The PDK used here is ASAP7 with modified .lib files: the timing, capacitance and power values were changed, while the .lef, .gds and wire RC files are unchanged. All results below are for the modified .lib, and differ from what the original PDK gives.

[config.mk]
export PLATFORM = asap7
export DESIGN_NAME = input_debounce_flat
export DESIGN_NICKNAME = d
export VERILOG_FILES = /design/src/rtl/input_debounce_if.sv /design/src/rtl/input_debounce.sv /design/src/flat_wrapper.sv
export SDC_FILE = /design/constraint.sdc
export NUM_CORES = 1
export LEC_CHECK = 0
export BUFFER_PORTS_ARGS = -buffer_cell BUFx2_ASAP7_75t_R
export CAP_MARGIN = 5
export CORE_MARGIN = 1
export CORE_UTILIZATION = 45
export CORNER = TC
export CTS_CLUSTER_DIAMETER = 5
export DETAILED_ROUTE_END_ITERATION = 10
export HOLD_SLACK_MARGIN = 15.0
export RECOVER_POWER = 25
export SLEW_MARGIN = 5
export SYNTH_ARGS = -nofsm -noshare
export SYNTH_HDL_FRONTEND = slang
export SYNTH_SLANG_ARGS = --single-unit
export TC_NLDM_LIB_FILES = /design/modified/asap7sc7p5t_AO_RVT_TT_nldm_211120.lib /design/modified/asap7sc7p5t_INVBUF_RVT_TT_nldm_220122.lib /design/modified/asap7sc7p5t_OA_RVT_TT_nldm_211120.lib /design/modified/asap7sc7p5t_SIMPLE_RVT_TT_nldm_211120.lib /design/modified/asap7sc7p5t_SEQ_RVT_TT_nldm_220123.lib
[constraint.sdc]
# times in ps, capacitances in fF
create_clock -name clk -period 1160 [get_ports clk]
set_clock_uncertainty 10 [all_clocks]
set_input_delay 174 -clock clk [delete_from_list [all_inputs] [get_ports clk]]
set_output_delay 174 -clock clk [all_outputs]
set_load 3 [all_outputs]
[src/rtl/input_debounce_if.sv]
// Signal bundle between the raw switch/button inputs and the debouncer.
// The master drives the raw levels and the slave returns the clean levels and edge pulses.
interface input_debounce_if #(
  parameter int N = 10
);
  logic [N-1:0] din;
  logic [N-1:0] dout;
  logic [N-1:0] rise;
  logic [N-1:0] fall;
  logic         changed;

  modport master (output din, input dout, rise, fall, changed);
  modport slave  (input din, output dout, rise, fall, changed);
endinterface

[src/rtl/input_debounce.sv]
// Two-flop synchroniser plus per-bit stability counter for raw switches/buttons.
// dout follows an input only after it has differed from dout for STABLE_CYCLES clocks.
module input_debounce #(
  parameter int N             = 10,
  parameter int STABLE_CYCLES = 1000000,
  parameter int CNT_W         = 20
) (
  input  logic              clk,
  input  logic              clr,
  input_debounce_if.slave   bus
);

  localparam logic [CNT_W-1:0] CNT_LAST = CNT_W'(STABLE_CYCLES - 1);
  localparam logic [CNT_W-1:0] CNT_ONE  = CNT_W'(1);

  if (STABLE_CYCLES < 1 || (STABLE_CYCLES >> CNT_W) != 0) begin : g_bad_params
    $error("input_debounce: need STABLE_CYCLES >= 1 and 2**CNT_W > STABLE_CYCLES");
  end

  logic [N-1:0]     r_s1;
  logic [N-1:0]     r_s2;
  logic [CNT_W-1:0] r_cnt [N];
  logic [N-1:0]     r_dout;
  logic [N-1:0]     r_rise;
  logic [N-1:0]     r_fall;
  logic             r_changed;

  logic [CNT_W-1:0] w_cnt_nxt [N];
  logic [N-1:0]     w_dout_nxt;
  logic [N-1:0]     w_rise_nxt;
  logic [N-1:0]     w_fall_nxt;

  // NOTE: every signal gets a default at the top of always_comb so no path leaves it unassigned (no latch).
  always_comb begin
    w_cnt_nxt  = r_cnt;
    w_dout_nxt = r_dout;
    w_rise_nxt = '0;
    w_fall_nxt = '0;
    for (int i = 0; i < N; i++) begin
      if (r_s2[i] == r_dout[i]) begin
        // Any sample that agrees with dout restarts the whole stability window.
        w_cnt_nxt[i] = '0;
      end else if (r_cnt[i] == CNT_LAST) begin
        w_dout_nxt[i] = r_s2[i];
        w_cnt_nxt[i]  = '0;
        w_rise_nxt[i] = r_s2[i];
        w_fall_nxt[i] = ~r_s2[i];
      end else begin
        w_cnt_nxt[i] = r_cnt[i] + CNT_ONE;
      end
    end
  end

  // NOTE: state registers use non-blocking assignments so every flop samples pre-edge values.
  always_ff @(posedge clk or posedge clr) begin
    if (clr) begin
      r_s1      <= '0;
      r_s2      <= '0;
      r_dout    <= '0;
      r_rise    <= '0;
      r_fall    <= '0;
      r_changed <= 1'b0;
      // NOTE: the counter array is reset explicitly; a mid-count clear must discard partial windows.
      for (int i = 0; i < N; i++) begin
        r_cnt[i] <= '0;
      end
    end else begin
      r_s1      <= bus.din;
      r_s2      <= r_s1;
      r_cnt     <= w_cnt_nxt;
      r_dout    <= w_dout_nxt;
      r_rise    <= w_rise_nxt;
      r_fall    <= w_fall_nxt;
      r_changed <= |(w_rise_nxt | w_fall_nxt);
    end
  end

  assign bus.dout    = r_dout;
  assign bus.rise    = r_rise;
  assign bus.fall    = r_fall;
  assign bus.changed = r_changed;

endmodule

[src/flat_wrapper.sv]
// flat-port wrapper written by rule: the top's interface ports become plain ports
module input_debounce_flat 
#(
  parameter int N             = 10,
  parameter int STABLE_CYCLES = 1000000,
  parameter int CNT_W         = 20
)
  (clk, clr, bus_din, bus_dout, bus_rise, bus_fall, bus_changed);
  input_debounce_if #(.N(N)) bus_i ();
  input  logic clk;
  input  logic clr;
  input wire logic [$bits(bus_i.din)-1:0] bus_din;
  output wire logic [$bits(bus_i.dout)-1:0] bus_dout;
  output wire logic [$bits(bus_i.rise)-1:0] bus_rise;
  output wire logic [$bits(bus_i.fall)-1:0] bus_fall;
  output wire logic [$bits(bus_i.changed)-1:0] bus_changed;
  assign bus_i.din = bus_din;
  assign bus_dout = bus_i.dout;
  assign bus_rise = bus_i.rise;
  assign bus_fall = bus_i.fall;
  assign bus_changed = bus_i.changed;
  input_debounce #(.N(N), .STABLE_CYCLES(STABLE_CYCLES), .CNT_W(CNT_W)) u_core (.clk(clk), .clr(clr), .bus(bus_i));
endmodule
[asap7_excerpts/config.mk]
# From asap7/config.mk (excerpt)
# The design's config.mk overrides what is set with ?=.
export DONT_USE_CELLS          = *x1p*_ASAP7* *xp*_ASAP7*
export DONT_USE_CELLS          += SDF* ICG*
export IO_PLACER_H             ?= M4
export IO_PLACER_V             ?= M5
export PLACE_DENSITY ?= 0.60
export MIN_ROUTING_LAYER       ?= M2
export MIN_CLK_ROUTING_LAYER   ?= M4
export MAX_ROUTING_LAYER       ?= M7
[asap7_excerpts/tech.lef]
# From asap7/lef/asap7_tech_1x_201209.lef (excerpt)
LAYER M1
  TYPE ROUTING ;
  DIRECTION VERTICAL ;
  PITCH 0.036 ;
  WIDTH 0.018 ;
END M1
LAYER M2
  TYPE ROUTING ;
  DIRECTION HORIZONTAL ;
  WIDTH 0.018 ;
  PITCH 0.045 0.036 ;
END M2
LAYER M3
  TYPE ROUTING ;
  DIRECTION VERTICAL ;
  PITCH 0.036 ;
  WIDTH 0.018 ;
END M3
LAYER M4
  TYPE ROUTING ;
  DIRECTION HORIZONTAL ;
  PITCH 0.048 ;
  WIDTH 0.024 ;
END M4
LAYER M5
  TYPE ROUTING ;
  DIRECTION VERTICAL ;
  PITCH 0.048 ;
  WIDTH 0.024 ;
END M5
LAYER M6
  TYPE ROUTING ;
  DIRECTION HORIZONTAL ;
  PITCH 0.064 ;
  WIDTH 0.032 ;
END M6
LAYER M7
  TYPE ROUTING ;
  DIRECTION VERTICAL ;
  PITCH 0.064 ;
  WIDTH 0.032 ;
  TYPE ROUTING ;
  DIRECTION VERTICAL ;
END M7
# From asap7/lef/asap7sc7p5t_28_R_1x_220121a.lef (excerpt)
SITE asap7sc7p5t
  CLASS CORE ;
  SIZE 0.054 BY 0.270 ;
END asap7sc7p5t
[asap7_excerpts/setRC.tcl]
# From asap7/setRC.tcl (excerpt)
# kohm/um and fF/um, for estimates until the routed wires are extracted.
set_layer_rc -layer M2 -resistance 4.62311E-02 -capacitance 1.84542E-01
set_layer_rc -layer M3 -resistance 3.63251E-02 -capacitance 1.53955E-01
set_layer_rc -layer M4 -resistance 2.03083E-02 -capacitance 1.89434E-01
set_layer_rc -layer M5 -resistance 1.93005E-02 -capacitance 1.71593E-01
set_layer_rc -layer M6 -resistance 1.18619E-02 -capacitance 1.76146E-01
set_layer_rc -layer M7 -resistance 1.25311E-02 -capacitance 1.47030E-01
set_wire_rc -signal -resistance 3.23151E-02 -capacitance 1.73323E-01
set_wire_rc -clock -resistance 5.13971E-02 -capacitance 1.44549E-01
[asap7_excerpts/modified/cells.lib]
/* modified .lib (not the original values) */
/* An excerpt, not the whole library; the values are the modified ones that the flow read. Cells:
   for some kinds of gate, the type with the most instances after synthesis of the first run. Some
   cells of the worst setup path after synthesis of the first run are included. Delay tables are
   given for some arcs of that path, cut to the rows and columns near its slews and loads. Further
   tables are examples, with their first few index points only. Units and nominal conditions, the
   same in each file, are given once. Everything else is left out. */
/* /design/modified/asap7sc7p5t_AO_RVT_TT_nldm_211120.lib (modified) */
library (asap7sc7p5t_AO_RVT_TT_nldm_211120) {
  delay_model : table_lookup;
  capacitive_load_unit (1,ff);
  leakage_power_unit : "1pW";
  time_unit : "1ps";
  voltage_unit : "1V";
  input_threshold_pct_fall : 50;
  input_threshold_pct_rise : 50;
  nom_voltage : 0.7;
  output_threshold_pct_fall : 50;
  output_threshold_pct_rise : 50;
  slew_lower_threshold_pct_fall : 10;
  slew_lower_threshold_pct_rise : 10;
  slew_upper_threshold_pct_fall : 90;
  slew_upper_threshold_pct_rise : 90;
  lu_table_template (delay_template_7x7_x1) {
    variable_1 : input_net_transition;
    variable_2 : total_output_net_capacitance;
  }
  cell (AO22x1_ASAP7_75t_R) {
    area : 0.13122;
    leakage_power () {
      value : 88.8368;
    }
    pin (Y) {
      direction : output;
      function : "(A1 * A2) + (B1 * B2)";
      timing () {
        related_pin : "A1";
        timing_sense : positive_unate;
        timing_type : combinational;
        cell_rise (delay_template_7x7_x1) {
          index_1 ("5, 10, 20");
          index_2 ("0.72, 1.44");
          values ( \
            "21.4782, 25.146", \
            "22.6881, 26.3532", \
            "25.0472, 28.7039" \
          );
        }
      }
    }
    pin (A1) {
      direction : input;
      capacitance : 0.298629;
    }
    pin (A2) {
      direction : input;
      capacitance : 0.326861;
    }
    pin (B1) {
      direction : input;
      capacitance : 0.317546;
    }
    pin (B2) {
      direction : input;
      capacitance : 0.338754;
    }
  }
}
/* /design/modified/asap7sc7p5t_INVBUF_RVT_TT_nldm_220122.lib (modified) */
library (asap7sc7p5t_INVBUF_RVT_TT_nldm_211120) {
  lu_table_template (delay_template_7x7_x1) {
    variable_1 : input_net_transition;
    variable_2 : total_output_net_capacitance;
  }
  cell (BUFx2_ASAP7_75t_R) {
    area : 0.0729;
    leakage_power () {
      value : 98.2267;
    }
    pin (Y) {
      direction : output;
      function : "A";
    }
    pin (A) {
      direction : input;
      capacitance : 0.539622;
    }
  }
  cell (BUFx3_ASAP7_75t_R) {
    area : 0.08748;
    pin (Y) {
      direction : output;
      function : "A";
      timing () {
        related_pin : "A";
        timing_sense : positive_unate;
        timing_type : combinational;
        cell_fall (delay_template_7x7_x1) {
          index_1 ("20, 40, 80");
          index_2 ("2.88, 5.76, 11.52");
          values ( \
            "25.4482, 29.3714, 36.1999", \
            "32.0855, 36.1388, 43.1711", \
            "41.273, 45.5628, 52.8356" \
          );
        }
      }
    }
    pin (A) {
      direction : input;
      capacitance : 0.635886;
    }
  }
  cell (INVx1_ASAP7_75t_R) {
    area : 0.04374;
    leakage_power () {
      value : 29.1605;
    }
    pin (Y) {
      direction : output;
      function : "!A";
      timing () {
        related_pin : "A";
        timing_sense : negative_unate;
        timing_type : combinational;
        cell_rise (delay_template_7x7_x1) {
          index_1 ("5, 10, 20");
          index_2 ("0.72, 1.44, 2.88");
          values ( \
            "8.70301, 12.4, 19.6251", \
            "10.9612, 14.636, 21.8143", \
            "14.6074, 19.2384, 26.6674" \
          );
        }
      }
    }
    pin (A) {
      direction : input;
      capacitance : 0.613729;
    }
  }
}
/* /design/modified/asap7sc7p5t_OA_RVT_TT_nldm_211120.lib (modified) */
library (asap7sc7p5t_OA_RVT_TT_nldm_211120) {
  lu_table_template (delay_template_7x7_x1) {
    variable_1 : input_net_transition;
    variable_2 : total_output_net_capacitance;
  }
  cell (OAI21x1_ASAP7_75t_R) {
    area : 0.11664;
    leakage_power () {
      value : 81.2493;
    }
    pin (Y) {
      direction : output;
      function : "(!A1 * !A2) + (!B)";
      timing () {
        related_pin : "A1";
        timing_sense : negative_unate;
        timing_type : combinational;
        cell_rise (delay_template_7x7_x1) {
          index_1 ("5, 10, 20");
          index_2 ("0.72, 1.44");
          values ( \
            "9.19512, 11.7314", \
            "10.5453, 13.107", \
            "13.3457, 16.0405" \
          );
        }
      }
    }
    pin (A1) {
      direction : input;
      capacitance : 1.26814;
    }
    pin (A2) {
      direction : input;
      capacitance : 1.08585;
    }
    pin (B) {
      direction : input;
      capacitance : 1.42579;
    }
  }
}
/* /design/modified/asap7sc7p5t_SIMPLE_RVT_TT_nldm_211120.lib (modified) */
library (asap7sc7p5t_SIMPLE_RVT_TT_nldm_211120) {
  lu_table_template (delay_template_7x7_x1) {
    variable_1 : input_net_transition;
    variable_2 : total_output_net_capacitance;
  }
  power_lut_template (power_template_7x7_x1) {
    variable_1 : input_transition_time;
    variable_2 : total_output_net_capacitance;
  }
  cell (AND3x1_ASAP7_75t_R) {
    area : 0.08748;
    leakage_power () {
      value : 56.4256;
    }
    pin (Y) {
      direction : output;
      function : "(A * B * C)";
      internal_power () {
        related_pin : "C";
        rise_power (power_template_7x7_x1) {
          index_1 ("5, 10");
          index_2 ("0.72, 1.44");
          values ( \
            "0.0673049, 0.0702408", \
            "0.0650916, 0.067893" \
          );
        }
      }
    }
    pin (A) {
      direction : input;
      capacitance : 0.507189;
    }
    pin (B) {
      direction : input;
      capacitance : 0.475593;
    }
    pin (C) {
      direction : input;
      capacitance : 0.474969;
    }
  }
  cell (AND3x2_ASAP7_75t_R) {
    area : 0.10206;
    pin (Y) {
      direction : output;
      function : "(A * B * C)";
      timing () {
        related_pin : "B";
        timing_sense : positive_unate;
        timing_type : combinational;
        cell_fall (delay_template_7x7_x1) {
          index_1 ("10, 20, 40");
          index_2 ("1.44, 2.88");
          values ( \
            "23.5588, 27.094", \
            "28.038, 31.6789", \
            "35.6893, 39.4726" \
          );
        }
      }
    }
    pin (A) {
      direction : input;
      capacitance : 0.507794;
    }
    pin (B) {
      direction : input;
      capacitance : 0.473692;
    }
    pin (C) {
      direction : input;
      capacitance : 0.502338;
    }
  }
  cell (NAND2x1_ASAP7_75t_R) {
    area : 0.08748;
    leakage_power () {
      value : 52.0042;
    }
    pin (Y) {
      direction : output;
      function : "(!A) + (!B)";
      timing () {
        related_pin : "A";
        timing_sense : negative_unate;
        timing_type : combinational;
        cell_rise (delay_template_7x7_x1) {
          index_1 ("5, 10");
          index_2 ("0.72, 1.44, 2.88");
          values ( \
            "12.9714, 16.6766, 23.9035", \
            "15.1156, 18.9425, 26.1453" \
          );
        }
      }
      internal_power () {
        related_pin : "B";
        rise_power (power_template_7x7_x1) {
          index_1 ("5, 10");
          index_2 ("0.72, 1.44, 2.88");
          values ( \
            "0.201651, 0.209672, 0.216169", \
            "0.193718, 0.200002, 0.207272" \
          );
        }
      }
    }
    pin (A) {
      direction : input;
      capacitance : 0.930772;
    }
    pin (B) {
      direction : input;
      capacitance : 0.930911;
    }
  }
  cell (NOR2x1_ASAP7_75t_R) {
    area : 0.08748;
    leakage_power () {
      value : 60.7265;
    }
    pin (Y) {
      direction : output;
      function : "(!A * !B)";
      timing () {
        related_pin : "A";
        timing_sense : negative_unate;
        timing_type : combinational;
        cell_rise (delay_template_7x7_x1) {
          index_1 ("5, 10");
          index_2 ("0.72, 1.44");
          values ( \
            "9.97086, 12.985", \
            "11.5862, 14.6242" \
          );
        }
      }
    }
    pin (A) {
      direction : input;
      capacitance : 0.811102;
    }
    pin (B) {
      direction : input;
      capacitance : 0.823916;
    }
  }
  cell (OR3x1_ASAP7_75t_R) {
    area : 0.08748;
    leakage_power () {
      value : 59.2719;
    }
    pin (Y) {
      direction : output;
      function : "(A) + (B) + (C)";
      timing () {
        related_pin : "C";
        timing_sense : positive_unate;
        timing_type : combinational;
        cell_fall (delay_template_7x7_x1) {
          index_1 ("20, 40, 80");
          index_2 ("0.72, 1.44");
          values ( \
            "50.1716, 55.9544", \
            "56.1091, 61.9489", \
            "64.6109, 70.6988" \
          );
        }
      }
    }
    pin (A) {
      direction : input;
      capacitance : 0.627;
    }
    pin (B) {
      direction : input;
      capacitance : 0.586246;
    }
    pin (C) {
      direction : input;
      capacitance : 0.586549;
    }
  }
  cell (OR5x1_ASAP7_75t_R) {
    area : 0.11664;
    pin (Y) {
      direction : output;
      function : "(A) + (B) + (C) + (D) + (E)";
      timing () {
        related_pin : "B";
        timing_sense : positive_unate;
        timing_type : combinational;
        cell_fall (delay_template_7x7_x1) {
          index_1 ("40, 80");
          index_2 ("0.72, 1.44");
          values ( \
            "77.0486, 84.2685", \
            "89.492, 97.0255" \
          );
        }
      }
      timing () {
        related_pin : "E";
        timing_sense : positive_unate;
        timing_type : combinational;
        cell_fall (delay_template_7x7_x1) {
          index_1 ("10, 20, 40");
          index_2 ("0.72, 1.44, 2.88, 5.76");
          values ( \
            "74.9135, 82.1921, 93.9224, 113.019", \
            "77.9478, 85.2348, 96.9555, 116.049", \
            "83.1491, 90.4582, 102.162, 121.253" \
          );
        }
      }
    }
    pin (A) {
      direction : input;
      capacitance : 0.547661;
    }
    pin (B) {
      direction : input;
      capacitance : 0.497847;
    }
    pin (C) {
      direction : input;
      capacitance : 0.496086;
    }
    pin (D) {
      direction : input;
      capacitance : 0.496754;
    }
    pin (E) {
      direction : input;
      capacitance : 0.536301;
    }
  }
  cell (TIEHIx1_ASAP7_75t_R) {
    area : 0.04374;
    leakage_power () {
      value : 0.482258;
    }
    pin (H) {
      direction : output;
      function : "1";
    }
  }
  cell (XOR2x2_ASAP7_75t_R) {
    area : 0.16038;
    leakage_power () {
      value : 126.826;
    }
    pin (Y) {
      direction : output;
      function : "(A * !B) + (!A * B)";
      timing () {
        related_pin : "A";
        timing_sense : positive_unate;
        timing_type : combinational;
        when : "!B";
        cell_rise (delay_template_7x7_x1) {
          index_1 ("5, 10, 20");
          index_2 ("1.44, 2.88");
          values ( \
            "19.9337, 23.3144", \
            "20.9776, 24.3559", \
            "22.9131, 26.2757" \
          );
        }
      }
    }
    pin (A) {
      direction : input;
      capacitance : 1.04975;
    }
    pin (B) {
      direction : input;
      capacitance : 1.10812;
    }
  }
}
/* /design/modified/asap7sc7p5t_SEQ_RVT_TT_nldm_220123.lib (modified) */
library (asap7sc7p5t_SEQ_RVT_TT_nldm_220123) {
  lu_table_template (delay_template_7x7) {
    variable_1 : input_net_transition;
    variable_2 : total_output_net_capacitance;
  }
  power_lut_template (passive_power_template_7x1) {
    variable_1 : input_transition_time;
  }
  cell (DFFASRHQNx1_ASAP7_75t_R) {
    area : 0.37908;
    leakage_power () {
      value : 196.217;
    }
    pin (QN) {
      direction : output;
      function : "IQN";
      timing () {
        related_pin : "CLK";
        timing_sense : non_unate;
        timing_type : rising_edge;
        cell_fall (delay_template_7x7) {
          index_1 ("5, 10");
          index_2 ("1.44, 2.88, 5.76");
          values ( \
            "58.133, 67.2161, 80.6453", \
            "59.8579, 68.9454, 82.3745" \
          );
        }
      }
    }
    pin (CLK) {
      direction : input;
      capacitance : 0.476786;
      internal_power () {
        when : "(!D * !RESETN * !SETN * !QN)";
        rise_power (passive_power_template_7x1) {
          index_1 ("5, 10");
          values ( \
            "0.304396, 0.301083" \
          );
        }
      }
    }
    pin (D) {
      direction : input;
      capacitance : 0.578529;
    }
    pin (RESETN) {
      direction : input;
      capacitance : 0.761984;
    }
    pin (SETN) {
      direction : input;
      capacitance : 1.11183;
    }
    ff (IQN,IQNN) {
      clear : "!SETN";
      clocked_on : "CLK";
      next_state : "!D";
      preset : "!RESETN";
    }
  }
}
The following results are with the modified .lib, not the original.
# ---- Yosys cells after proc, flatten, opt, wreduce, memory -nomap -nowiden
# Cells that the tools add are included.
dict set report totals {
  register_bits 251
  inputBits 12
  output_inout_bits 31
  wordCells 147
}
dict set report op_classes {
  n_addsub 10
  n_eq_ne 20
  n_mux 60
  bitwise 21
  reduce_logical 11
}
# cell count
set op_table {}
lappend op_table {{$mux W20} 20}
lappend op_table {{$add A20 B1 Y20 const B} 10}
lappend op_table {{$eq A20 B20 Y1 const B} 10}
lappend op_table {{$mux W1} 40}
lappend op_table {{$not A1 Y1} 20}
lappend op_table {{$reduce_and A2 Y1} 10}
lappend op_table {{$eq A1 B1 Y1} 10}
lappend op_table {{$or A10 B10 Y10} 1}
lappend op_table {{$reduce_or A10 Y1} 1}

# ---- Longest topological paths before layout
# Gate-level depths: netlist of the first run.
dict set report logic_depth {
  ltp_word 5
  depth_mapped 7
  mapped_depth_nobuf 5
}

# ---- Worst setup path after synthesis of the first run
# OpenSTA, ideal clock, no wires.
dict set report synth_timing {
  kind {reg2reg}
  start {register u_core.r_cnt[181] (netlist bit)}
  end {register u_core.r_cnt[199] (netlist bit)}
  setup_time_ps 8.2
  arrival_ps 466.5
  required_ps 1141.8
  setup_slack_ps 675.3
  path_stages_with_launch 8
  path_buffers 2
  synth_period_minus_slack_ps 484.7
  cell_sequence {DFFASRHQNx1 -> OR5x1 -> BUFx3 -> OR5x1 -> BUFx3 -> OR5x1 -> OR3x1 -> AND3x2}
}
# element line
set synth_lines {}
lappend synth_lines {{start: declaration} input_debounce.sv:22} ;# logic [CNT_W-1:0] r_cnt [N];
lappend synth_lines {{start signal: assignment} input_debounce.sv:70} ;# r_cnt <= w_cnt_nxt;

# ---- The excerpt's cells in the synthesized netlist of the first run
# cell_type count total_area_um2
set synth_cells_by_type {}
lappend synth_cells_by_type {DFFASRHQNx1 251 95.149}
lappend synth_cells_by_type {AND3x1 156 13.647}
lappend synth_cells_by_type {NAND2x1 101 8.835}
lappend synth_cells_by_type {INVx1 100 4.374}
lappend synth_cells_by_type {OR3x1 78 6.823}
lappend synth_cells_by_type {OAI21x1 53 6.182}
lappend synth_cells_by_type {XOR2x2 42 6.736}
lappend synth_cells_by_type {BUFx2 30 2.187}
lappend synth_cells_by_type {NOR2x1 26 2.274}
lappend synth_cells_by_type {OR5x1 25 2.916}
lappend synth_cells_by_type {BUFx3 4 0.350}
lappend synth_cells_by_type {AO22x1 2 0.262}
lappend synth_cells_by_type {AND3x2 2 0.204}
lappend synth_cells_by_type {TIEHIx1 1 0.044}
lappend synth_cells_by_type {{other types (12)} 204 20.864}
lappend synth_cells_by_type {total 1075 170.848}

# ---- Worst setup path after synthesis of the first run, arc by arc
# OpenSTA, ideal clock, no wires.
dict set report synth_path_start {
  kind {reg2reg}
  launch_clk_at_ps 0.0
}
# cell_type arc edge_in_out input_transition_ps fanout output_load_fF arc_delay_ps out_arrival_ps
set synth_arcs {}
lappend synth_arcs {DFFASRHQNx1 {CLK -> QN} {rise -> fall} 0.0 4 3.27 67.3 67.3}
lappend synth_arcs {OR5x1 {B -> Y} {fall -> fall} 40.6 1 0.64 76.4 143.7}
lappend synth_arcs {BUFx3 {A -> Y} {fall -> fall} 25.2 6 4.64 29.6 173.3}
lappend synth_arcs {OR5x1 {E -> Y} {fall -> fall} 16.1 1 0.64 75.9 249.2}
lappend synth_arcs {BUFx3 {A -> Y} {fall -> fall} 25.3 10 6.55 32.1 281.3}
lappend synth_arcs {OR5x1 {E -> Y} {fall -> fall} 20.4 5 3.66 102.2 383.6}
lappend synth_arcs {OR3x1 {C -> Y} {fall -> fall} 59.1 1 0.46 58.0 441.6}
lappend synth_arcs {AND3x2 {B -> Y} {fall -> fall} 17.9 1 0.58 24.9 466.5}
dict set report synth_path_end {
  arrival_ps 466.5
  required_ps 1141.8
  setup_slack_ps 675.3
}

The following results are with the modified .lib, not the original.
==> metrics.csv, run 1 <==
metric,value,unit
finalMaxSlewViolations,199,
regArea,95.1,µm²
first_iter_violations,291,
fmax,1370,MHz
dp_hpwl,1700,µm
layout_min_cycle_time,730,ps
outcome,finished with violations,
drc_errors,0,
crit_slowest_cell,BUFx2,
critPathRequiredTime,1283,ps
postSynth.asyncResetShare,100,%
yosysWarnings,1,
drtPass1Iterations,4,
route.m3.wl,1250,µm
cts_root_buf,BUFx4,
dieArea,462,µm²
synthTopCellsByCount,"251 x DFFASRHQNx1, 156 x AND3x1, 101 x NAND2x1",
area_growth,15.3,%
clk_pin_slew,16,ps
ys_seq_area_share,55.7,%
clock-sinks,251,
h-tree-depth,2,
max_stage_delay,303,ps
crit_family,buffers and inverters,
netlist_area,171,µm²
switching_share,25.2,%
min_path_type,flip-flop to flip-flop,
hold_ws,35.0,ps
grt_pass1_wl,4400,µm
worst_ir_drop_vdd,1.03,mV
post_dp_cell_area,187,µm²
die_h,21.5,µm
start_kind,input port,
switchingPower,125,µW
m4_length,166,µm
synth_top_area_share,55.7,%
path_cells,BUFx2 -> INVx1 -> BUFx2,
path_buf_inv,3,
path_common_cell,BUFx2,
vias_per_cell,6.75,
cts_hold_buf,0,
seq_power_share,35.8,%
syn-instance-count,1075,
synth_flop_cell,DFFASRHQNx1,
multi_input_area,68.7,µm²
pwr-share-clk,59.7,%
top_layer,M5,
synth_top_area_cell,DFFASRHQNx1,
period_share,62.9,%
yosysMostFrequentCell,DFFASRHQNx1,
m2_length,1100,µm
synth-seq-cells,251,
syn_avg_cell_area,0.159,µm²
antenna_left,0,
p_comb_share,4.5,%
worstPathMaxFanout,138,
p_per_area,2510,nW/µm²
p_leak,0.0817,µW
n_antenna_cell,0,
cts.repair.resized,0,
crit_arrival,853,ps
slew_headroom,-118,%
clockBufferDepth,3,
grt_max_degree,139,
design_area,197,µm²
criticalPathCategory,input port to async pin,
setup_viol_count_final,0,
violations,"capacitance limit, slew limit",
grt_use_total,6.99,%
start_util,45.8,%
grt_pass1_vias,9475,
clkLatencyLatePin,105,ps
fp-row-count,71,
totalWireLength,2600,µm
cts_made_buffers,38,
cts_setup_buffers,0,
io_buffers,42,
worstMarginPinSlew,698,ps
drv_cap,2,
finalHoldViolCount,0,
gp_congestion,0.538,
nNetsFinal,1387,
yosysUniqueCellTypes,26,
fillerInstances,1948,
cts_tree,done,
tns,0,ps
wl_per_cell,1.68,µm
die_width,21.5,µm
synth_area_leaders,"DFFASRHQNx1 56%, AND3x1 8.0%, NAND2x1 5.2%",
p_int,369,µW
overflow,0,
via_count,10400,
drive_gt1_share,20.8,%
worst_setup_path_end_kind,async pin,
rsz0062_at_grt,no,
core_area,373,µm²
io_pins,43,
[routing by layer]
layer | up-vias | GRT usage [%]
M7 | - | 0
M6 | 0 | 0
M5 | 0 | 1.92
M4 | 86 | 2.22
M3 | 299 | 13.4
M2 | 6018 | 17.1
M1 | 4026 | -
[worst register-to-register path, delay by kind of cell (launching register included)]
family | cells | stage delay (ps)
and+or+nand+nor | 5 | 458
DFF | 1 | 77
[stage by stage]
| stage | cells | setup WS, ps | power [µW] | utilization, % |
|---|---|---|---|---|
| final | 1546 | 430 | 494 | 52.9 |
| after detailed placement | 1477 | 611 | 203 | 50.1 |
| after CTS | 1546 | 610 | 499 | 52.9 |
| after global placement | 1477 | 615 | 203 | 50.1 |
| after floorplan | 1325 | 71.7 | 201 | - |
| after global routing | 1546 | 403 | 511 | 52.9 |
[path summary, 6_finish.rpt]
check	to	depth (start not counted)	slack [ps]	startpoint
max	u_core.r_cnt[181]	3	430	clr
min	u_core.r_s2[4]	1	35	u_core.r_s1[4]
max reg2reg	u_core.r_cnt[199]	5	609	u_core.r_cnt[180]
min reg2reg	u_core.r_s2[4]	1	35	u_core.r_s1[4]
max in group clk	u_core.r_cnt[199]	5	609	u_core.r_cnt[180]
min in group asynchronous	u_core.r_cnt[78]	2	231	clr
[power by group through the flow]
stage	logic (µW)	clock network, µW	registers, µW
final	22.4	295	177
after global routing	24.4	310	177
after global placement	22.6	0	181
after CTS	22.6	299	177
after floorplan	20.3	0	181
after detailed placement	22.5	0	181
[area by class of cell]
cell class	count	share of cell area [%]
sequential	251	48.3
multi-input combinational	689	34.9
tie	251	5.57
clock buffer	59	4.74
inverter	100	2.22
tap	142	2.10
timing repair buffer	44	1.64
clock inverter	10	0.562
[logic make-up after synthesis]
family                 after synthesis  share of synthesized area, %
flip-flops                         251                          55.7
other                                1                        0.0256
AND/OR/NAND/NOR                    551                          29.4
AO/OA/AOI/OAI                       82                          5.56
XOR/XNOR                            56                          5.26
buffers and inverters              134                          4.05
[sequential cells by signal, indices dropped and copies added, names as in the netlist]
| name | flops |
|---|---|
| u_core.bus.fall | 10 |
| u_core.bus.changed | 1 |
| u_core.r_s2 | 10 |
| u_core.bus.dout | 10 |
| u_core.r_cnt | 200 |
| u_core.bus.rise | 10 |
| u_core.r_s1 | 10 |
[placed cells by master (no fill, tap or decap)]
cell type     instances
BUFx10                2
XOR2x2               42
CKINVDCx5p33          1
BUFx4f                5
AND4x1               22
BUFx8                36
DFFASRHQNx1         251
AND3x2                2
OAI21x1              53
NOR2x1               26
BUFx3                 1
AO222x2               1
AO221x1               1
OA211x2              14
BUFx4                 5
AND2x2               55
OR4x1                29
AO21x1                1
XNOR2x2              14
AND5x1               14
OR3x1                78
AO22x1                2
BUFx24                2
OR2x2                41
NOR3x1                2
INVx3                 6
OR5x1                25
NAND2x1             101
AND3x1              156
OA21x2               10
BUFx2                52
TIEHIx1             251
INVx1               100
INVx6                 3
(Power assumes the default switching activity.)
==> run 2: changes to the inputs <==
--- a/config.mk
+++ b/config.mk
@@ -5,6 +5,7 @@
 export SDC_FILE = /design/constraint.sdc
 export NUM_CORES = 1
 export LEC_CHECK = 0
+export ABC_AREA = 1
 export BUFFER_PORTS_ARGS = -buffer_cell BUFx2_ASAP7_75t_R
 export CAP_MARGIN = 5
 export CORE_MARGIN = 1
@@ -13,6 +14,7 @@
 export CTS_CLUSTER_DIAMETER = 5
 export DETAILED_ROUTE_END_ITERATION = 10
 export HOLD_SLACK_MARGIN = 15.0
+export PLACE_DENSITY = 0.65
 export RECOVER_POWER = 25
 export SLEW_MARGIN = 5
 export SYNTH_ARGS = -nofsm -noshare
==> constraint.sdc (replaced) <==
# times in ps, capacitances in fF
create_clock -name clk -period 600 [get_ports clk]
set_clock_uncertainty 10 [all_clocks]
set_input_delay 90 -clock clk [delete_from_list [all_inputs] [get_ports clk]]
set_output_delay 90 -clock clk [all_outputs]
set_load 3 [all_outputs]
The following results are with the modified .lib, not the original.
==> run 2 against run 1 <==
  * Core utilization increased by 0.70 points
  * Synthesized area rose by 15%
  * The run ends with slew limit unresolved
  * First-iteration DRC count is 43% lower
  * Critical path type is now flip-flop to flip-flop
  * Combinational power grew to 2.5 times the previous value
  * Die area is 13% higher
  * Sequential power rose by 90%
==> metrics.csv, run 2 <==
metric,value,unit,change
outcome,finished with violations,,
violations,slew limit,,
gp_congestion,0.538,,about the same
n_antenna_cell,0,,unchanged
first_iter_violations,167,,-43%
io_pins,43,,unchanged
mostFrequentLayoutCells,"251 x DFFASRHQNx1, 251 x TIEHIx1, 236 x NOR2x1, 234 x INVx1, 138 x NAND2x1",,
totalWireLength,2970,µm,+14%
critPathRequiredTime,676,ps,-607 ps
synth_area_leaders,"DFFASRHQNx1 49%, NOR2x1 11%, NAND2x1 6.2%",,
finalMaxSlewViolations,39,,-80%
netlist_area,196,µm²,+15%
drtPass1Iterations,4,,unchanged
worst_setup_path_end_kind,flip-flop,,
wl_per_cell,1.55,µm,-8.2%
syn-instance-count,1381,,+28%
ys_seq_area_share,48.6,%,-7.1 points
fp-row-count,76,,+7.0%
rsz0062_at_grt,no,,
regArea,95.1,µm²,unchanged
antenna_left,0,,unchanged
synthTopCellsByCount,"251 x DFFASRHQNx1, 236 x NOR2x1, 235 x INVx1",,
placed_cells,1822,,+23%
grt_pass1_vias,11300,,+20%
fillerInstances,2239,,+15%
die_h,22.9,µm,+6.4%
switchingPower,255,µW,+100%
postSynth.asyncResetShare,100,%,unchanged
worstMarginPinSlew,349,ps,-349 ps
synth_top_area_share,48.6,%,-7.1 points
syn_avg_cell_area,0.142,µm²,-11%
p_per_area,4680,nW/µm²,+87%
yosysWarnings,1,,unchanged
clock-sinks,251,,unchanged
nNetsFinal,1756,,+27%
synth-seq-cells,251,,unchanged
final_cells,1924,,+24%
switching_share,23.8,%,-1.4 points
drc_errors,0,,unchanged
regMostFlops,u_core.r_cnt,,
layout_min_cycle_time,365,ps,
cts_tree,done,,
overflow,0,,unchanged
min_path_type,input port to async pin,,
power,1070,µW,+120%
clk_pin_slew,16,ps,about the same
tns,0,ps,unchanged
fmax,2740,MHz,
area_growth,16.7,%,
synth_flop_cell,DFFASRHQNx1,,
cts_setup_buffers,0,,unchanged
multi_input_area,87.7,µm²,+28%
grt_pass1_wl,5090,µm,+16%
clkLatencyLatePin,107,ps,about the same
yosysUniqueCellTypes,38,,+46%
criticalPathCategory,flip-flop to flip-flop,,
grt_max_degree,131,,-5.8%
yosysMostFrequentCell,DFFASRHQNx1,,
worst_ir_drop_vdd,4.29,mV,+310%
pwr-share-clk,63.2,%,+3.5 points
start_kind,flip-flop,,
seq_power_share,31.5,%,-4.3 points
cts_made_buffers,41,,+7.9%
p_int,814,µW,+120%
setup_viol_count_final,0,,unchanged
core_area,427,µm²,+14%
cts.repair.resized,0,,unchanged
vias_per_cell,6.19,,-8.3%
h-tree-depth,2,,unchanged
drv_cap,0,,-2
die_width,22.9,µm,+6.4%
io_buffers,42,,unchanged
grt_use_total,7.06,%,+0.067 points
cts_root_buf,BUFx4,,
p_comb_share,5.3,%,+0.8 points
p_leak,0.0994,µW,+22%
cts_hold_buf,30,,+30
dp_hpwl,2120,µm,+25%
largest_reg_flops,200,,unchanged
slew_headroom,-9.00,%,+110 points
via_count,11900,,+14%
drive_gt1_share,20.8,%,+0.026 points
worstPathMaxFanout,11,,-92%
crit_arrival,441,ps,-412 ps
start_util,45.9,%,+0.057 points
dieArea,523,µm²,+13%
finalHoldViolCount,0,,unchanged
period_share,60.8,%,
synth_top_area_cell,DFFASRHQNx1,,
clockBufferDepth,3,,unchanged
## run 2: cell type report
| type | instances | share of cell area, % |
|---|---|---|
| clock buffer | 62 | 4.99 |
| clock inverter | 9 | 0.351 |
| inverter | 264 | 5.37 |
| multi-input combinational | 858 | 38.4 |
| sequential | 251 | 41.6 |
| tap | 152 | 1.94 |
| tie | 251 | 4.80 |
| timing repair buffer | 77 | 2.53 |
## run 2: logic make-up after synthesis
group / after synthesis / synth area share (%)
simple gates: 632 / 32.3
buf+inv: 271 / 6.59
flops: 251 / 48.6
compound gates: 220 / 12.0
xor+xnor: 6 / 0.491
other cells: 1 / 0.0223
## run 2: stage by stage
step                worst slack (ps)  hold slack [ps]  utilization (%)  instance area, µm²
finish                           235             14.5             53.6                 229
global placement                 240             39.3             50.2                 214
floorplan                       55.6             39.1                -                 207
detailed placement               235             40.1             50.2                 214
CTS                              235             19.1             53.6                 228
global route                     217             18.2             53.6                 229
## run 2: power by group through the flow
stage | clock network, µW | registers [µW] | logic [µW]
after floorplan | 0 | 345 | 45.5
after global placement | 0 | 345 | 52.0
after detailed placement | 0 | 345 | 52.3
after CTS | 684 | 337 | 56.2
after global routing | 704 | 338 | 60.8
final | 676 | 337 | 56.4
## run 2: path summary, 6_finish.rpt
check                                        from            endpoint  slack, ps  cells past startpoint
worst max-delay path            u_core.r_cnt[140]   u_core.r_cnt[149]        235                      9
worst min-delay path                          clr      u_core.r_s1[8]         15                      3
worst max register to register  u_core.r_cnt[140]   u_core.r_cnt[149]        235                      9
worst min register to register     u_core.r_s1[3]      u_core.r_s2[3]         35                      1
max in group asynchronous                     clr  u_core.bus.fall[1]        340                      4
min in group clk                       bus_din[6]      u_core.r_s1[6]         30                      4
## run 2: critical path: stages, from the launching register on
cell and delay, ps:
DFFASRHQNx1 70, NOR2x2 22, INVx2 17, NOR2x2 18, NAND2x2 23, NOR3x1 30, NOR2x1 61, INVx1 46
AO21x1 33, AOI21x1 13
## run 2: metal layers
layer / up-vias / wire length, µm / track usage [%]
M7: - / 0 / 0
M6: 0 / 0 / 0
M5: 0 / 98 / 2.23
M4: 71 / 191 / 1.87
M3: 346 / 1440 / 13.8
M2: 6712 / 1240 / 16.9
M1: 4777 / - / -
==> run 3: changes to the inputs <==
--- a/config.mk
+++ b/config.mk
@@ -14,7 +14,6 @@
 export CTS_CLUSTER_DIAMETER = 5
 export DETAILED_ROUTE_END_ITERATION = 10
 export HOLD_SLACK_MARGIN = 15.0
-export PLACE_DENSITY = 0.65
 export RECOVER_POWER = 25
 export SLEW_MARGIN = 5
 export SYNTH_ARGS = -nofsm -noshare
==> constraint.sdc (replaced) <==
# times in ps, capacitances in fF
create_clock -name clk -period 380 [get_ports clk]
set_clock_uncertainty 10 [all_clocks]
set_input_delay 57 -clock clk [delete_from_list [all_inputs] [get_ports clk]]
set_output_delay 57 -clock clk [all_outputs]
set_load 3 [all_outputs]
The following results are with the modified .lib, not the original.
==> run 3 against run 2 <==
  * The run now ends clean
  * Clock power up 54%
  * Via count up 0.77%
  * Flip-flop and latch count unchanged
  * First-iteration DRC count up 62%
  * Count of clock-buffer cells in the layout up 3
==> metrics.csv, run 3 (synthesis gave the netlist of run 2 again) <==
metric,value,unit,change
dp_hpwl,2170,µm,+2.2%
m2_length,1270,µm,+2.7%
totalWireLength,3030,µm,+2.0%
h-tree-depth,2,,unchanged
io_pins,43,,unchanged
design_area,230,µm²,+0.76%
period_share,88.8,%,+28 points
n_antenna_cell,0,,unchanged
worstPathMaxFanout,10,,-1
drive_gt1_share,22.1,%,+1.3 points
cts_hold_buf,54,,+80%
switchingPower,401,µW,+57%
max_stage_delay,77,ps,+7 ps
m4_length,194,µm,+1.6%
cts.repair.resized,0,,unchanged
path_cells,NOR2x1 -> INVx2 -> NOR2x1 -> NAND2x1 -> NOR3x1 -> NOR2x2 -> INVx2 -> AO21x1 -> NOR2x1,,
worst_setup_path_end_kind,flip-flop,,
grt_use_total,7.27,%,+0.20 points
finalMaxSlewViolations,0,,-100%
nNetsFinal,1783,,+1.5%
cts_tree,done,,
place_worst_setup_slack,43.0,ps,-192 ps
p_per_area,7250,nW/µm²,+55%
min_path_type,input port to async pin,,
criticalPathCategory,flip-flop to flip-flop,,
crit_arrival,411,ps,-30 ps
cp-startpoint,u_core.r_cnt[116],,
regMostFlops,u_core.r_cnt,,
setup_slack,42.7,ps,-192 ps
multi_input_area,87.7,µm²,unchanged
grt_max_degree,48,,-63%
drtPass1Iterations,4,,unchanged
vias_per_cell,6.14,,-0.77%
crit_end,u_core.r_cnt[112],,
setup_viol_count_final,0,,unchanged
area_growth,17.6,%,
clkLatencyLatePin,107,ps,about the same
p_int,1270,µW,+56%
cts_setup_buffers,0,,unchanged
clock-sinks,251,,unchanged
drv_cap,0,,unchanged
die_h,22.9,µm,unchanged
crit_slowest_cell,DFFASRHQNx1,,
layout_min_cycle_time,337,ps,-27.6 ps
switching_share,24.0,%,+0.16 points
wl_per_cell,1.55,µm,+0.45%
tns,0,ps,unchanged
crit_family,simple AND/OR/NAND/NOR gates,,
p_leak,0.100,µW,+0.89%
crit_cells,9,,unchanged
io_buffers,42,,unchanged
via_count,12000,,+0.77%
rsz0062_at_grt,no,,
mostFrequentLayoutCells,"251 x DFFASRHQNx1, 251 x TIEHIx1, 236 x NOR2x1, 234 x INVx1, 138 x NAND2x1",,
start_kind,flip-flop,,
worstMarginPinSlew,225,ps,-124 ps
fp-row-count,76,,unchanged
finalHoldViolCount,0,,unchanged
outcome,"complete, no violations",,
antenna_left,0,,unchanged
route.m3.wl,1490,µm,+2.9%
grt_pass1_wl,5200,µm,+2.2%
overflow,0,,unchanged
core_area,427,µm²,unchanged
clk_pin_slew,16,ps,about the same
grt_pass1_vias,11400,,+0.43%
r2r-start,u_core.r_cnt[116],,
path_buf_inv,2,,unchanged
die_width,22.9,µm,unchanged
reg2regPathDepth,9,,unchanged
cts_root_buf,BUFx4,,
path_common_cell,NOR2x1,,
r2r-end,u_core.r_cnt[112],,
clockBufferDepth,3,,unchanged
r2r_slack,43,ps,-192 ps
post_dp_cell_area,215,µm²,+0.24%
largest_reg_flops,200,,unchanged
p_comb_share,5.7,%,+0.4 points
gp_congestion,0.537,,about the same
critPathRequiredTime,454,ps,-222 ps
slew_headroom,29.7,%,+39 points
first_iter_violations,270,,+62%
start_util,45.9,%,unchanged
worst_ir_drop_vdd,5.47,mV,+27%
seq_power_share,31.9,%,+0.4 points
fillerInstances,2307,,+3.0%
fmax,2960,MHz,+8.2%
dieArea,523,µm²,unchanged
cts_made_buffers,41,,unchanged
pwr-share-clk,62.4,%,-0.8 points
regArea,95.1,µm²,unchanged
drc_errors,0,,unchanged
==> run 3: cell count changes in the layout (fill, tap and decap cells not counted), sizes merged <==
cell	previous run	this run
BUF	139	169
==> run 3: metal layers <==
metal | up-vias | GRT usage (%) | share of wire, %
M7 | - | 0 | 0
M6 | 0 | 0 | 0
M5 | 0 | 1.65 | 2.5
M4 | 78 | 2.24 | 6.4
M3 | 323 | 14.6 | 49
M2 | 6763 | 17.1 | 42
M1 | 4834 | - | -
==> run 3: cell type report <==
class                   count  area share (%)
flip-flops and latches    251            41.3
multi-input cells         858            38.1
well taps                 152            1.92
clock buffers              65            4.90
inverters                 264            5.35
repair buffers            104            3.34
tie cells                 251            4.77
clock inverters             9           0.310
==> run 3: how the worst min path moves through the flow <==
stage	from	end	slack (ps)	depth (start not counted)
6_report	clr	u_core.r_cnt[113]	25	5
5_1_grt	clr	u_core.r_cnt[113]	15	5
4_1_cts	clr	u_core.r_cnt[113]	16	5
3_5_place_dp	u_core.r_s1[7]	u_core.r_s2[7]	39	1
3_3_place_gp	u_core.r_s1[6]	u_core.r_s2[6]	39	1
2_1_floorplan	bus_din[0]	u_core.r_s1[0]	37	0
==> run 3: power by group through the flow <==
stage	Clock (µW)	Sequential, µW	Combinational, µW
6_report	1040	533	94.4
4_1_cts	1060	533	95.5
3_3_place_gp	0	545	84.1
3_5_place_dp	0	545	84.5
5_1_grt	1090	533	102
2_1_floorplan	0	545	71.8
==> run 3: stage by stage <==
step           instances  hold slack [ps]  util (%)  power, µW
2_1_floorplan       1631             36.6         -        616
3_3_place_gp        1826             39.2      50.3        629
3_5_place_dp        1826             39.5      50.3        630
4_1_cts             1954             15.7      54.0       1690
5_1_grt             1954             14.7      54.0       1720
6_report            1954             25.4      54.0       1670
==> run 3: worst reg2reg max path, delay by kind of cell, from the launching register on <==
family | cells | stage delay, ps
and+or+nand+nor | 6 | 149
DFF | 1 | 77
buffers and inverters | 2 | 51
AOI/OAI and AO/OA | 1 | 28
